==> config.mk <==
export PLATFORM = ihp-sg13g2
export DESIGN_NAME = phy_tx_multilane
export DESIGN_NICKNAME = d
export VERILOG_FILES = /design/src/rtl/phy_tx_pkg.sv /design/src/rtl/phy_tx_hold.sv /design/src/rtl/phy_tx_multilane.sv
export SDC_FILE = /design/constraint.sdc
export NUM_CORES = 1
export LEC_CHECK = 0
export BUFFER_PORTS_ARGS = -buffer_cell sg13g2_buf_2
export CAP_MARGIN = 0
export CORE_UTILIZATION = 57
export CTS_CLUSTER_SIZE = 8
export DETAILED_ROUTE_END_ITERATION = 10
export GPL_TIMING_DRIVEN = 0
export HOLD_SLACK_MARGIN = 0.06
export PLACE_DENSITY = 0.9
export SLEW_MARGIN = 20
export SYNTH_ARGS = -nofsm -noshare
export SYNTH_HDL_FRONTEND = slang
export SYNTH_SLANG_ARGS = --single-unit
==> constraint.sdc <==
create_clock -name clk_32f -period 1.2 [get_ports clk_32f]
set_input_delay 0.06 -clock clk_32f [delete_from_list [all_inputs] [get_ports clk_32f]]
set_output_delay 0.06 -clock clk_32f [all_outputs]
set_load 0.005 [all_outputs]
==> src/rtl/phy_tx_pkg.sv <==
// Shared constants, types and index helpers for the multi-lane PHY transmitter.
package phy_tx_pkg;

   localparam logic [7:0] COM_SYM = 8'hBC;

   typedef enum logic [1:0] {
      SRC_IDLE,
      SRC_HOLD,
      SRC_BYPASS
   } word_src_t;

   // Byte j of a word rides on lane j mod LANES in slot j div LANES.
   function automatic int byte_index(input int slot, input int lane, input int lanes);
      return slot * lanes + lane;
   endfunction

   function automatic int lane_of(input int byte_idx, input int lanes);
      return byte_idx % lanes;
   endfunction

   function automatic int slot_of(input int byte_idx, input int lanes);
      return byte_idx / lanes;
   endfunction

   function automatic bit params_ok(input int data_w, input int lanes);
      return (data_w > 0) && (data_w % 8 == 0) && (lanes > 0) && ((data_w / 8) % lanes == 0);
   endfunction

   function automatic int slot_width(input int k);
      return (k <= 1) ? 1 : $clog2(k);
   endfunction

endpackage

==> src/rtl/phy_tx_hold.sv <==
// One-entry hold buffer in front of the transmitter; it drains only at a word boundary.
module phy_tx_hold
   import phy_tx_pkg::*;
#(
   parameter int DATA_W = 32
) (
   input  logic              clk,
   input  logic              rst_n,
   input  logic [DATA_W-1:0] word,
   input  logic              valid,
   input  logic              wb,
   output logic              ready,
   output logic              accept,
   output logic [DATA_W-1:0] held_word,
   output logic              held
);

   // Ready is held low during reset so nothing is accepted while the lanes are dark.
   assign ready  = !held && rst_n;
   assign accept = valid && ready;

   always_ff @(posedge clk or negedge rst_n) begin
      if (!rst_n) begin
         held      <= 1'b0;
         held_word <= '0;
      end else if (wb) begin
         held <= 1'b0;
      end else if (accept) begin
         held      <= 1'b1;
         held_word <= word;
      end
   end

endmodule

==> src/rtl/phy_tx_multilane.sv <==
// Byte-striping multi-lane serial transmitter running on the bit clock, with COM idle fill.
module phy_tx_multilane
   import phy_tx_pkg::*;
#(
   parameter int          DATA_W    = 32,
   parameter int          LANES     = 2,
   parameter logic [7:0]  IDLE_BYTE = COM_SYM
) (
   input  logic              clk_32f,
   input  logic              reset,
   input  logic [DATA_W-1:0] data_in,
   input  logic              valid_in,
   output logic              ready_out,
   output logic [LANES-1:0]  data_out,
   output logic              tx_active
);

   localparam int                B         = DATA_W / 8;
   localparam int                K         = B / LANES;
   localparam int                SW        = slot_width(K);
   localparam logic [SW-1:0]     SLOT_LAST = SW'(K - 1);
   localparam logic [DATA_W-1:0] IDLE_WORD = {B{IDLE_BYTE}};

   generate
      if (!params_ok(DATA_W, LANES)) begin : g_bad_params
         $error("phy_tx_multilane: DATA_W must be a multiple of 8 and LANES must divide DATA_W/8");
      end
   endgenerate

   logic [2:0]        bit_cnt;
   logic [SW-1:0]     slot_cnt;
   logic              wb;
   logic [DATA_W-1:0] cur_word;
   logic              cur_is_data;
   logic [DATA_W-1:0] hold_word;
   logic              hold_valid;
   logic              accept;
   word_src_t         src;
   logic [LANES-1:0]  lane_bits;
   logic [7:0]        lane_byte;

   assign wb = (bit_cnt == 3'd7) && (slot_cnt == SLOT_LAST);

   phy_tx_hold #(
      .DATA_W(DATA_W)
   ) u_hold (
      .clk       (clk_32f),
      .rst_n     (reset),
      .word      (data_in),
      .valid     (valid_in),
      .wb        (wb),
      .ready     (ready_out),
      .accept    (accept),
      .held_word (hold_word),
      .held      (hold_valid)
   );

   always_ff @(posedge clk_32f or negedge reset) begin
      if (!reset) begin
         bit_cnt  <= 3'd0;
         slot_cnt <= '0;
      end else begin
         bit_cnt <= bit_cnt + 3'd1;
         if (bit_cnt == 3'd7) begin
            slot_cnt <= (slot_cnt == SLOT_LAST) ? '0 : slot_cnt + SW'(1);
         end
      end
   end

   // A held word always wins at the boundary so acceptance order is preserved.
   always_comb begin
      src = SRC_IDLE;
      if (hold_valid) begin
         src = SRC_HOLD;
      end else if (accept) begin
         src = SRC_BYPASS;
      end
   end

   always_ff @(posedge clk_32f or negedge reset) begin
      if (!reset) begin
         cur_word    <= IDLE_WORD;
         cur_is_data <= 1'b0;
      end else if (wb) begin
         unique case (src)
            SRC_HOLD: begin
               cur_word    <= hold_word;
               cur_is_data <= 1'b1;
            end
            SRC_BYPASS: begin
               cur_word    <= data_in;
               cur_is_data <= 1'b1;
            end
            default: begin
               cur_word    <= IDLE_WORD;
               cur_is_data <= 1'b0;
            end
         endcase
      end
   end

   always_comb begin
      lane_bits = '0;
      lane_byte = '0;
      for (int l = 0; l < LANES; l++) begin
         lane_byte    = 8'(cur_word >> (8 * byte_index(int'(slot_cnt), l, LANES)));
         lane_bits[l] = lane_byte[3'd7 - bit_cnt];
      end
   end

   always_ff @(posedge clk_32f or negedge reset) begin
      if (!reset) begin
         data_out  <= '0;
         tx_active <= 1'b0;
      end else begin
         data_out  <= lane_bits;
         tx_active <= cur_is_data;
      end
   end

endmodule

; ---- After elaboration in Yosys (flattened, before gate mapping)
; Cells that the tools add are included.
[totals]
reg_bits = 73
in_bits = 35
out_inout_bits = 4
word_cells = 37
[op_classes]
add_sub_neg = 4
magnitude_cmp = 1
n_eq_ne = 3
shifts = 2
mux = 11
n_bitwise = 1
reduce_logical = 7
[ops]
columns = op, n
row1 = $pmux 32 s2, 1
row2 = $shr 32x5->8, 1
row3 = $shr 32x6->8, 1
row4 = $bmux 1 s3, 2
row5 = $mux 1, 6
row6 = $lt 3x4->1 const B, 1
row7 = $mux 2, 2
row8 = $add 2x1->3 const B, 1
row9 = $add 3x1->3 const B, 1
row10 = $eq 3x3->1 const B, 1
row11 = $logic_and 1x1->1, 3
row12 = $sub 3x3->3 const A, 1
row13 = $eq 2x1->1 const B, 1
row14 = $eq 2x2->1 const B, 1
row15 = $reduce_and 2->1, 1
row16 = $reduce_bool 2->1, 1
row17 = $reduce_or 2->1, 1
row18 = $add 1x1->1 const B, 1
row19 = $logic_not 1->1, 1
row20 = $not 1->1, 1

; ---- Longest topological paths before layout
; Gate-level depths: netlist of the first run.
[logic_depth]
depth_word = 8
ltp_mapped = 8
depth_no_buf = 5

; ---- Modules after synthesis
; From an unflattened synthesis of the first run, not the netlist that was laid out.
[unflattened]
cells_unflattened = 268
hier_area_um2 = 6061.5
[modules_own_cells]
columns = mod, n_inst, cells_per_inst, area_per_inst_um2, seq_area_each_um2
row1 = phy_tx_multilane, 1, 194, 3731.8, 1959.6
row2 = phy_tx_hold, 1, 74, 2329.7, 1616.6

; ---- Worst setup path after synthesis of the first run
; OpenSTA, ideal clock, no wires.
[synth_timing]
kind = register to register
from = register u_hold.held
to = register u_hold.held_word[16]
setup_time_ns = 0.122
arrival_ns = 0.972
t_required_ns = 1.078
setup_slack_ns = 0.106
stages_incl_launch_ff = 9
path_buffers = 4
period_less_slack_ns = 1.094
path_cell_list = dfrbpq_1 > buf_2 > nor2b_1 > and2_1 > buf_2 > and2_1 > buf_4 > buf_8 > mux2_1
[synth_via]
elab_chain_len = 4
[synth_rtl]
columns = element, line_no
row1 = "start, declared", phy_tx_hold.sv:15  ; output logic held
row2 = "start signal, assigned", phy_tx_hold.sv:24  ; held <= 1'b0;
row3 = "start signal, assigned", phy_tx_hold.sv:27  ; held <= 1'b0;
row4 = "start signal, assigned", phy_tx_hold.sv:29  ; held <= 1'b1;
row5 = $logic_not 1->1, phy_tx_hold.sv:19  ; assign ready = !held && rst_n;
row6 = $logic_and 1x1->1, phy_tx_hold.sv:19
row7 = named net ready_out, phy_tx_multilane.sv:13  ; output logic ready_out,
row8 = $logic_and 1x1->1, phy_tx_hold.sv:20  ; assign accept = valid && ready;
row9 = $reduce_and 2->1 (no line), --
row10 = "end signal, assigned", phy_tx_hold.sv:30  ; held_word <= word;
row11 = "end, declared", phy_tx_hold.sv:14  ; output logic [DATA_W-1:0] held_word,
; The timed path passes the listed nets, and every way through them passes these cells.
; A chain may end at the register's enable or synchronous reset.

; ---- Worst setup path after layout of the first run
[layout_timing]
from = register slot_cnt
to = register data_out[1]
[layout_via]
elab_chain_len = 4
[layout_rtl]
columns = element, line_no
row1 = "start, declared", phy_tx_multilane.sv:31  ; logic [SW-1:0] slot_cnt;
row2 = "start signal, assigned", phy_tx_multilane.sv:65  ; slot_cnt <= (slot_cnt == SLOT_LAST) ? '0 : slot_cnt + SW'(1);
row3 = $add 2x1->3, phy_tx_pkg.sv:14  ; return slot * lanes + lane;
row4 = $shr 32x6->8, phy_tx_multilane.sv:106  ; lane_byte = 8'(cur_word >> (8 * byte_index(int'(slot_cnt), l, LANES)));
row5 = $bmux 1 s3, phy_tx_multilane.sv:107  ; lane_bits[l] = lane_byte[3'd7 - bit_cnt];
row6 = $mux 1 (not written as such), phy_tx_multilane.sv:107
row7 = named net lane_bits[1], phy_tx_multilane.sv:39  ; logic [LANES-1:0] lane_bits;
row8 = "end signal, assigned", phy_tx_multilane.sv:116  ; data_out <= lane_bits;
row9 = "end, declared", phy_tx_multilane.sv:14  ; output logic [LANES-1:0] data_out,
; The timed path passes the listed nets, and every way through them passes these cells. The select of a mux whose other input is x is not followed.

==> impl_metrics.yaml, run 1 <==
worst_setup_path:
  critPathLaunch: "slot_cnt$_DFFE_PN0P_"
  crit_path_max_incr_delay_ns: 0.20
  r2r_start: "slot_cnt$_DFFE_PN0P_"
  rrSetupSlack_ns: -0.04
  cpMaxStageDelayCell: "dfrbpq_2"
  end_kind: "flip-flop"
  crit_required_ns: 1.40
  start_kind: "flip-flop"
  worstSetupEndpoint: "data_out[1]$_DFF_PN0_"
  cp_max_fo: 7
  reg2regPathDepth: 7
  crit_arrival_ns: 1.43
  r2r-end: "data_out[1]$_DFF_PN0_"
  critical_path_class: "reg2reg"
  cp_cell_sequence: "buf_8, buf_1, mux2_1, a22oi_1, nand2_1, nor2b_1, a221oi_1"
finish:
  n_antenna_cell: 0
  fin_nets: 438
  final_cell_count_no_fill: 408
  area_growth_pct: 33.05
  final_layout_size_suffix_gt1_share_pct: 23.04
  post-route-util_pct: 80.03
clocking:
  clk_latency_ns: 0.34
  root_buffer: "buf_4"
  clkSinkCount: 73
  cts_max_level: 4
  cts.clk_slew.worst_paths_ns: 0.03
  clockBufferDepth: 2
  cts_made_buffers: 17
  tritoncts: "done"
run:
  cap_violations: 0
synthesis:
  ys_ff_latch: 73
  yosys.area_share.simple_pct: 6.695
  synth_area_leaders: "dfrbpq_1 (59%), mux2_1 (17%), o21ai_1 (5.0%)"
  yosysMostFrequentCell: "dfrbpq_1"
  synth_cell_type_count: 20
  yosysSeqAreaShare_pct: 59.18
  syn_nets: 302
  synth.largest_area_cell: "dfrbpq_1"
  synth_top_area_share_pct: 59.18
  synthTopCellsByCount: "dfrbpq_1 (73), mux2_1 (56), o21ai_1 (33), nand2b_1 (26), nand2_1 (12)"
  syn_area_sq_um: 6044
  synthMuxAreaShare_pct: 19.33
  synthCells: 267
  ys.flop_type: "dfrbpq_1"
  yosys_warnings: 1
  syn_area_per_cell_sq_um: 22.64
  synth_compound_area_share_pct: 9.421
  synth_comb_area_leader: "multiplexers"
  synth_xor_xnor_area_share_pct: 0.7205
sta:
  max_slew.worst_pin.slew_ns: 0.2706
  setup_viol: 4
  worst_hold_slack_ns: 0.1203
  drv_fanout: 1
  maxSlewViolCount: 0
  fin_worst_skew_ns: 0.008572
  fin_tns_setup_ns: -0.08112
  fin_crit_ns: 1.238
  max_slew_margin_pct: 89.21
  layout_setup_ws_ns: -0.03811
  max_freq_mhz: 807.7
  timing.final.hold_violations: 0
  post-route-period-util_pct: 103.2
drt:
  vias_per_cell: 7.277
  routed_wl_mm: 16.15
  dr_wl_metal3_mm: 6.191
  wl_metal2_mm: 7.700
  firstDrtPassIters: 4
  metal4_length_mm: 2.229
  initialDrtViolationCount: 313
  vias: 2969
  drc: 0
  drt.antenna.violating_nets: 0
  wl_per_cell_um: 39.57
global_routing:
  grt_pass1_vias: 2934
  antenna_found_initial: 0
  grt_start_max_net_pins: 17
  grt_pass1_wl_mm: 21.51
  gr-total-overflow: 0
  grt_usage_pct: 10.37
worst_hold_path:
  hp-class: "in2async"
outcome:
  status: "finished, violations left"
  violations: "fanout limit, setup timing"
floorplan:
  die_height_um: 138.0
  initial_core_util_pct: 60.15
  fp.dieW_um: 138.0
  core_area_sq_um: 10050
  taps: 0
  ios: 39
  rows: 26
  die_area_sq_um: 19040
power:
  netSwitchingFraction_pct: 19.45
  p_switching_mw: 1.425
  combPwrFrac_pct: 14.3
  leakagePower_nw: 220.6
  ir_drop_v: 0.01083
  power_density_nw_per_um2: 911.0
  clock_power_share_pct: 23.6
  p_int_mw: 5.901
  seq_power_share_pct: 62.1
placed_design:
  io_buffers: 38
  placed_cells: 333
  place_congestion: 0.4842
  hpwlAfterDp_mm: 8.482
-- layout make-up --
class	instances	area, sq um
sequential	73	3585
multi-input combinational	166	2210
fill	285	2007
clock inverter	7	38.10
timing repair buffer	122	1540
inverter	7	38.10
clock buffer	17	391.9
buffer	16	237.7
-- critical path, delay by kind of cell, from the launching register on --
family          cells  cell delay, ns
simple gates        2            0.31
compound gates      2            0.22
flops               1            0.20
mux                 1            0.19
buf+inv             2            0.18
-- layer usage --
| metal | track usage, % | vias to the layer above | share of wire (%) |
|---|---|---|---|
| Metal5 | 0 | - | 0.15 |
| Metal2 | 27.16 | 1426 | 48 |
| Metal4 | 1.942 | 5 | 14 |
| Metal1 | - | 1292 | - |
| Metal3 | 14.29 | 246 | 38 |
-- how the worst min path moves through the flow --
stage                            startpoint                               end  slack, ns  depth (start not counted)
floorplan                             reset              bit_cnt[0]$_DFF_PN0_       0.16                          0
global placement    cur_is_data$_DFFE_PN0P_               tx_active$_DFF_PN0_       0.20                          0
detailed placement  cur_is_data$_DFFE_PN0P_               tx_active$_DFF_PN0_       0.20                          0
CTS                                   reset  u_hold.held_word[24]$_DFFE_PN0P_       0.06                          2
global route                          reset   u_hold.held_word[5]$_DFFE_PN0P_       0.08                          2
finish                                reset   u_hold.held_word[5]$_DFFE_PN0P_       0.12                          2
-- power groups by stage --
stage	registers [mW]	clock network (mW)	logic [mW]
floorplan	4.41	0	0.611
global placement	4.49	0	0.771
detailed placement	4.51	0	0.834
CTS	4.49	1.68	0.928
global route	4.59	1.82	1.12
finish	4.55	1.73	1.05
-- state kept, by name, summed over array words and instances, names as in the netlist --
| register | count |
|---|---|
| cur_word | 32 |
| tx_active | 1 |
| u_hold.held | 1 |
| cur_is_data | 1 |
| u_hold.held_word | 32 |
| bit_cnt | 3 |
| slot_cnt | 1 |
| data_out | 2 |
-- cell families after synthesis --
kind of cell              after synthesis
DFF                                    73
muxes                                  60
AOI/OAI and AO/OA                      56
and+or+nand+nor                        47
buffers and inverters                  28
xor gates and xnor gates                3
-- cells in the final DEF (no fill, tap or decap) --
| master | Yosys | layout |
|---|---|---|
| nand2_1 | 12 | 12 |
| dfrbpq_1 | 73 | 68 |
| buf_4 | 2 | 6 |
| xor2_1 | 2 | 2 |
| buf_1 | 9 | 37 |
| buf_2 | 6 | 45 |
| xnor2_1 | 1 | 1 |
| nor2b_1 | 4 | 2 |
| a21oi_2 | 0 | 2 |
| nand2b_1 | 26 | 26 |
| nor3_1 | 1 | 1 |
| dfrbpq_2 | 0 | 5 |
| mux2_1 | 56 | 56 |
| buf_8 | 4 | 27 |
| a22oi_1 | 10 | 10 |
| a21oi_1 | 5 | 3 |
| nor2b_2 | 0 | 2 |
| dlygate4sd3_1 | 0 | 36 |
| buf_16 | 0 | 4 |
| mux4_1 | 4 | 4 |
| and2_2 | 0 | 3 |
| inv_1 | 7 | 14 |
| a221oi_1 | 8 | 8 |
| nand3_1 | 1 | 1 |
| o21ai_1 | 33 | 33 |
-- through the flow --
stage / setup WS [ns] / cell area [sq um] / total power [mW]
floorplan: 0.1063 / 6044 / 5.023
global placement: -0.6751 / 6389 / 5.261
detailed placement: -0.9703 / 6592 / 5.347
CTS: 0.003957 / 7702 / 7.104
global route: -0.06343 / 8041 / 7.532
finish: -0.03811 / 8041 / 7.326
-- what timing repair did --
action                                  CTS  global route
gates resized for setup                  26            31
endpoints found under the setup margin   68            61
setup buffers                             6            16
pin swaps                                 3             7
hold endpoints to repair                 67             1
hold buffers                             33             3
No activity file was read; power rests on OpenSTA's default activity.
==> run 2, diff against run 1 <==
--- a/config.mk
+++ b/config.mk
@@ -7,13 +7,14 @@
 export LEC_CHECK = 0
 export BUFFER_PORTS_ARGS = -buffer_cell sg13g2_buf_2
 export CAP_MARGIN = 0
-export CORE_UTILIZATION = 57
+export CORE_UTILIZATION = 58
 export CTS_CLUSTER_SIZE = 8
 export DETAILED_ROUTE_END_ITERATION = 10
 export GPL_TIMING_DRIVEN = 0
 export HOLD_SLACK_MARGIN = 0.06
-export PLACE_DENSITY = 0.9
+export PLACE_DENSITY = 0.91
 export SLEW_MARGIN = 20
 export SYNTH_ARGS = -nofsm -noshare
 export SYNTH_HDL_FRONTEND = slang
+export SYNTH_HIERARCHICAL = 1
 export SYNTH_SLANG_ARGS = --single-unit
==> run 2 against run 1 <==
  * The flow still finishes with violations (fanout limit, setup timing)
  * Count of clock-buffer cells in the layout unchanged
  * Critical path depth up 3
  * Total power down 7.5%
  * Synthesized area up 0.30%
  * Non-clock buffer count down 2
  * Final area up 3.2%
  * Largest cell class unchanged
==> impl_metrics.yaml, run 2 <==
outcome:
  status: "finished, violations left"
  violations: "fanout limit, setup timing"
finish:
  fillers: 243
  final_layout_size_suffix_gt1_share_pct: 25.67
  area_growth_pct: 36.85
  reg.largest.list: "cur_word: 32 flops, u_hold/held_word: 32 flops, bit_cnt: 3 flops"
  fin_area_sq_um: 8295
  final_common_cell: "dfrbpq_1"
  layout_common_cells: "dfrbpq_1 (68), mux2_1 (54), buf_2 (45), dlygate4sd3_1 (36), o21ai_1 (34)"
  n_antenna_cell: 0
  fin_nets: 439
placed_design:
  hpwlAfterDp_mm: 8.737
  place_congestion: 0.4730
  io_buffers: 38
  postPlaceCellArea_sq_um: 6637
  place_ws_ns: -1.003
worst_setup_path:
  cp_max_fo: 8
  end_kind: "flip-flop"
  critical_path_class: "reg2reg"
  crit_arrival_ns: 1.46
  crit_path_max_incr_delay_ns: 0.19
  start_kind: "flip-flop"
  rrSetupSlack_ns: -0.04
  cp_cell_sequence: "and2_2, nand3_1, buf_4, buf_16, inv_8, nor3_2, buf_8, buf_16, buf_16, mux2_1"
  cpMaxStageDelayCell: "dfrbpq_2"
  crit_top_cell: "buf_16"
  crit_required_ns: 1.41
global_routing:
  grt_pass1_vias: 3147
  grt_start_max_net_pins: 17
  grt_usage_pct: 12.23
  gr-total-overflow: 0
  antenna_found_initial: 0
  grt_pass1_wl_mm: 24.83
synthesis:
  yosys_warnings: 4
  syn_area_per_cell_sq_um: 22.62
  yosysMostFrequentCell: "dfrbpq_1"
  syn_nets: 303
  ys.flop_type: "dfrbpq_1"
  synth.largest_area_cell: "dfrbpq_1"
  synth_top_area_share_pct: 59.00
  synth_cell_type_count: 24
  synthCells: 268
  ys_ff_latch: 73
  synth_area_leaders: "dfrbpq_1 (59%), mux2_1 (16%), o21ai_1 (5.1%)"
  yosysSeqAreaShare_pct: 59.00
  synthTopCellsByCount: "dfrbpq_1 (73), mux2_1 (54), o21ai_1 (34), nand2b_1 (25), a22oi_1 (12)"
  syn_area_sq_um: 6062
drt:
  wl_metal2_mm: 8.407
  drt.antenna.violating_nets: 0
  metal4_length_mm: 2.588
  drc: 0
  firstDrtPassIters: 4
  vias_per_cell: 7.822
  wl_per_cell_um: 44.11
  routed_wl_mm: 18.04
  initialDrtViolationCount: 427
  dr_wl_metal3_mm: 6.967
  vias: 3199
clocking:
  cts_made_buffers: 17
  clkSinkCount: 73
  root_buffer: "buf_4"
  tritoncts: "done"
  clockBufferDepth: 2
  cts_max_level: 4
  clk_latency_ns: 0.34
  cts.clk_slew.worst_paths_ns: 0.03
sta:
  maxSlewViolCount: 0
  timing.final.hold_violations: 0
  max_slew.worst_pin.slew_ns: 0.3189
  post-route-period-util_pct: 103.7
  max_slew_margin_pct: 87.28
  drv_fanout: 1
  layout_setup_ws_ns: -0.04431
  fin_crit_ns: 1.244
  fin_worst_skew_ns: 0.01294
  max_freq_mhz: 803.7
  setup_viol: 34
  rsz0062_at_grt: "yes"
power:
  ir_drop_v: 0.01592
  clock_power_share_pct: 26.1
  leakagePower_nw: 214.0
  seq_power_share_pct: 60.8
  p_total_mw: 6.779
  p_switching_mw: 1.341
  power_density_nw_per_um2: 817.2
  combPwrFrac_pct: 13.1
  netSwitchingFraction_pct: 19.78
  p_int_mw: 5.438
floorplan:
  fp.dieW_um: 137.2
  ios: 39
  die_height_um: 137.2
  core_area_sq_um: 10000
  taps: 0
  die_area_sq_um: 18830
  initial_core_util_pct: 60.61
  rows: 26
worst_hold_path:
  hp-class: "in2async"
run:
  cap_violations: 0
==> run 2: changes by cell type after synthesis, sizes merged, moves of 2 or more <==
cell,before,now
a221oi,8,6
a22oi,10,12
and2,3,5
buf,21,19
nand2,12,10
==> run 2: cell families (layout without fill, tap and decap cells) <==
kind of cell              count (synthesis)  in the layout  share of synthesized area (%)
DFF                                      73             73                          59.00
xor gates and xnor gates                  3              3                         0.7184
AOI/OAI and AO/OA                        58             58                          9.571
muxes                                    60             60                          19.34
buffers and inverters                    27            168                          4.490
and+or+nand+nor                          47             47                          6.885
==> run 2: power groups by stage <==
stage / clock network (mW) / logic [mW] / registers [mW]
after global routing: 1.85 / 0.934 / 4.15
after global placement: 0 / 0.580 / 4.07
after CTS: 1.68 / 0.754 / 4.07
final: 1.77 / 0.887 / 4.12
after floorplan: 0 / 0.449 / 4.02
after detailed placement: 0 / 0.634 / 4.10
==> run 2: worst paths after layout <==
path | start | endpoint | depth (start not counted)
worst max-delay path | bit_cnt[0]$_DFF_PN0_ | u_hold/held_word[21]$_DFFE_PN0P_ | 10
worst min-delay path | reset | u_hold/held_word[1]$_DFFE_PN0P_ | 2
worst max register to register | bit_cnt[0]$_DFF_PN0_ | u_hold/held_word[21]$_DFFE_PN0P_ | 10
worst min register to register | cur_is_data$_DFFE_PN0P_ | tx_active$_DFF_PN0_ | 0
max in group asynchronous | reset | cur_word[10]$_DFFE_PN1P_ | 4
min in group clk_32f | cur_is_data$_DFFE_PN0P_ | tx_active$_DFF_PN0_ | 0
==> run 2: area by class of cell <==
type / instances / area [sq um] / share of cell area [%]
Sequential cell: 73 / 3585 / 43.22
Multi-Input combinational cell: 168 / 2235 / 26.95
Timing Repair Buffer: 122 / 1707 / 20.58
Clock buffer: 17 / 391.9 / 4.724
Buffer: 14 / 281.2 / 3.390
Inverter: 8 / 56.25 / 0.6780
Clock inverter: 7 / 38.10 / 0.4593
==> run 2: worst max-delay path, delay by kind of cell (launching register included) <==
family        cells  cell delay [ns]
simple gates      3             0.25
mux               1             0.17
flops             1             0.19
buf+inv           6             0.50
==> run 2: layer usage <==
metal	track usage, %	share of wire [%]	vias up
Metal1	-	-	1297
Metal2	32.62	47	1548
Metal3	16.55	39	346
Metal4	2.130	14	8
Metal5	0	0.44	-
==> run 2: what timing repair did <==
action                                  4_1_cts  5_1_grt
setup buffers                                23        7
endpoints found under the setup margin       65       67
pin swaps                                     5        7
gates resized for setup                      45       31
endpoints found under the hold margin        65        6
hold buffers                                 32        4
==> run 2: per-stage QoR <==
step	hold slack, ns	util, %	cells	setup TNS, ns
after floorplan	0.1570	-	268	-4.125
after global placement	0.1991	64.40	306	-36.03
after detailed placement	0.1977	66.36	333	-40.92
after CTS	-0.05572	81.02	407	-4.988
after global routing	0.1445	82.95	409	-2.244
final	0.1608	82.95	409	-0.8411
==> run 3, diff against run 2 <==
--- a/config.mk
+++ b/config.mk
@@ -7,6 +7,7 @@
 export LEC_CHECK = 0
 export BUFFER_PORTS_ARGS = -buffer_cell sg13g2_buf_2
 export CAP_MARGIN = 0
+export CORE_ASPECT_RATIO = 2
 export CORE_UTILIZATION = 58
 export CTS_CLUSTER_SIZE = 8
 export DETAILED_ROUTE_END_ITERATION = 10
==> run 3 against run 2 <==
  * The run still ends with fanout limit, setup timing unresolved
  * Final area is 5.2% higher
  * Utilization is 3.7 points higher
  * Clock skew shrank 0.0075 ns
  * Hold slack worse by 0.042 ns
  * Maximum frequency decreased by 5.3%
  * Wire length shrank 9.3%
  * Largest cell class unchanged
  * Largest power group unchanged
==> impl_metrics.yaml, run 3 (synthesis gave the netlist of run 2 again) <==
global_routing:
  gr-total-overflow: 0
  grt_pass1_vias: 3073
  antenna_found_initial: 0
  grt_usage_pct: 12.47
  grt_start_max_net_pins: 17
  grt_pass1_wl_mm: 24.35
worst_setup_path:
  end_kind: "flip-flop"
  crit_path_max_incr_delay_ns: 0.21
  critical_path_class: "reg2reg"
  crit_arrival_ns: 1.49
  crit_top_cell: "buf_8"
  cp_max_fo: 5
  start_kind: "flip-flop"
  crit_required_ns: 1.37
  cp_cell_sequence: "and2_2, nand3_1, buf_4, buf_16, inv_8, nor3_2, buf_8, buf_1, buf_8, mux2_2"
  cpMaxStageDelayCell: "dfrbpq_2"
finish:
  multi_input_area_sq_um: 2239
  fillers: 255
  final_layout_size_suffix_gt1_share_pct: 25.79
  register_area_sq_um: 3583
  fin_nets: 441
  final_common_cell: "dfrbpq_1"
  area_growth_pct: 43.91
  final_cell_count_no_fill: 411
  reg.largest.list: "cur_word: 32 flops, u_hold/held_word: 32 flops, bit_cnt: 3 flops"
  n_antenna_cell: 0
  layout_common_cells: "dfrbpq_1 (69), mux2_1 (54), buf_2 (46), o21ai_1 (34), dlygate4sd3_1 (34)"
power:
  p_switching_mw: 1.406
  ir_drop_v: 0.01154
  p_total_mw: 7.827
  power_density_nw_per_um2: 897.2
  combPwrFrac_pct: 10.8
  p_int_mw: 6.421
  leakagePower_nw: 197.4
  seq_power_share_pct: 52.5
  netSwitchingFraction_pct: 17.96
  clock_power_share_pct: 36.7
clocking:
  clkSinkCount: 73
  clockBufferDepth: 2
  cts_max_level: 4
  tritoncts: "done"
  cts.clk_slew.worst_paths_ns: 0.03
  cts_made_buffers: 17
  clk_latency_ns: 0.29
  root_buffer: "buf_8"
sta:
  timing.final.hold_violations: 0
  fin_worst_skew_ns: 0.005485
  max_freq_mhz: 761.4
  max_slew_margin_pct: 89.04
  layout_setup_ws_ns: -0.1134
  rsz0062_at_grt: "yes"
  maxSlewViolCount: 0
  post-route-period-util_pct: 109.4
  max_slew.worst_pin.slew_ns: 0.2749
  fin_crit_ns: 1.313
  setup_viol: 49
  drv_fanout: 1
placed_design:
  place_congestion: 0.4708
  place_ws_ns: -1.060
  placed_cells: 334
  hpwlAfterDp_mm: 8.776
  io_buffers: 38
floorplan:
  taps: 0
  die_area_sq_um: 19270
  ios: 39
  core_area_sq_um: 10070
  die_height_um: 179.6
  rows: 37
  initial_core_util_pct: 60.20
  fp.dieW_um: 107.3
worst_hold_path:
  hp-class: "in2reg"
drt:
  vias_per_cell: 7.311
  vias: 3005
  firstDrtPassIters: 5
  drc: 0
  routed_wl_mm: 16.37
  drt.antenna.violating_nets: 0
  initialDrtViolationCount: 339
  wl_per_cell_um: 39.84
outcome:
  violations: "fanout limit, setup timing"
  status: "finished, violations left"
run:
  cap_violations: 0
run 3: per-stage QoR:
step	util, %	cell area [sq um]	TNS [ns]	hold WS (ns)
2_1_floorplan	-	6096	-4.125	0.1570
3_3_place_gp	63.96	6441	-36.84	0.1965
3_5_place_dp	65.98	6644	-42.18	0.2046
4_1_cts	86.22	8682	-10.70	0.09369
5_1_grt	86.63	8724	-6.499	0.1010
6_report	86.63	8724	-3.268	0.1192
run 3: cell type report:
| cell class | count | area share [%] |
|---|---|---|
| plain buffers | 16 | 4.409 |
| clock inverters | 7 | 0.4368 |
| clock buffers | 17 | 8.590 |
| repair buffers | 122 | 19.18 |
| multi-input cells | 168 | 25.67 |
| inverters | 8 | 0.6448 |
| flip-flops and latches | 73 | 41.08 |
run 3: repair_timing:
action                                 CTS  global route
resized for setup                       64            26
endpoints found under the hold margin   65             3
pin swaps                                4             9
setup endpoints to repair               66            65
setup buffers                           16            11
hold buffers                            33             1
run 3: worst paths after layout:
check                                        start  cells after the start  slack [ns]                          endpoint
min reg2reg                cur_is_data$_DFFE_PN0P_                      0        0.23               tx_active$_DFF_PN0_
max                           bit_cnt[1]$_DFF_PN0_                     10       -0.11  u_hold/held_word[25]$_DFFE_PN0P_
min                                       valid_in                      5        0.12           cur_is_data$_DFFE_PN0P_
max reg2reg                   bit_cnt[1]$_DFF_PN0_                     10       -0.11  u_hold/held_word[25]$_DFFE_PN0P_
min in group asynchronous                    reset                      2        0.14           u_hold/held$_DFFE_PN0P_
max in group asynchronous                    reset                      4        0.40  u_hold/held_word[15]$_DFFE_PN0P_
run 3: power by group through the flow:
stage               sequential [mW]  combinational (mW)  clock, mW
floorplan                      4.02               0.449          0
global placement               4.06               0.589          0
detailed placement             4.08               0.631          0
CTS                            4.07               0.766       2.84
global route                   4.13               0.900       2.99
finish                         4.11               0.847       2.87
run 3: metal layers:
metal / track usage (%) / up-vias / routed length, um
Metal5: 0 / - / 30
Metal4: 3.700 / 2 / 1932
Metal3: 15.66 / 224 / 5914
Metal2: 32.74 / 1477 / 8496
Metal1: - / 1302 / -
run 3: worst max-delay path: cells and delay by family (launching register included):
| kind | cells | cell delay [ns] |
|---|---|---|
| flip-flops | 1 | 0.21 |
| buffers and inverters | 6 | 0.54 |
| AND/OR/NAND/NOR | 3 | 0.28 |
| multiplexers | 1 | 0.16 |
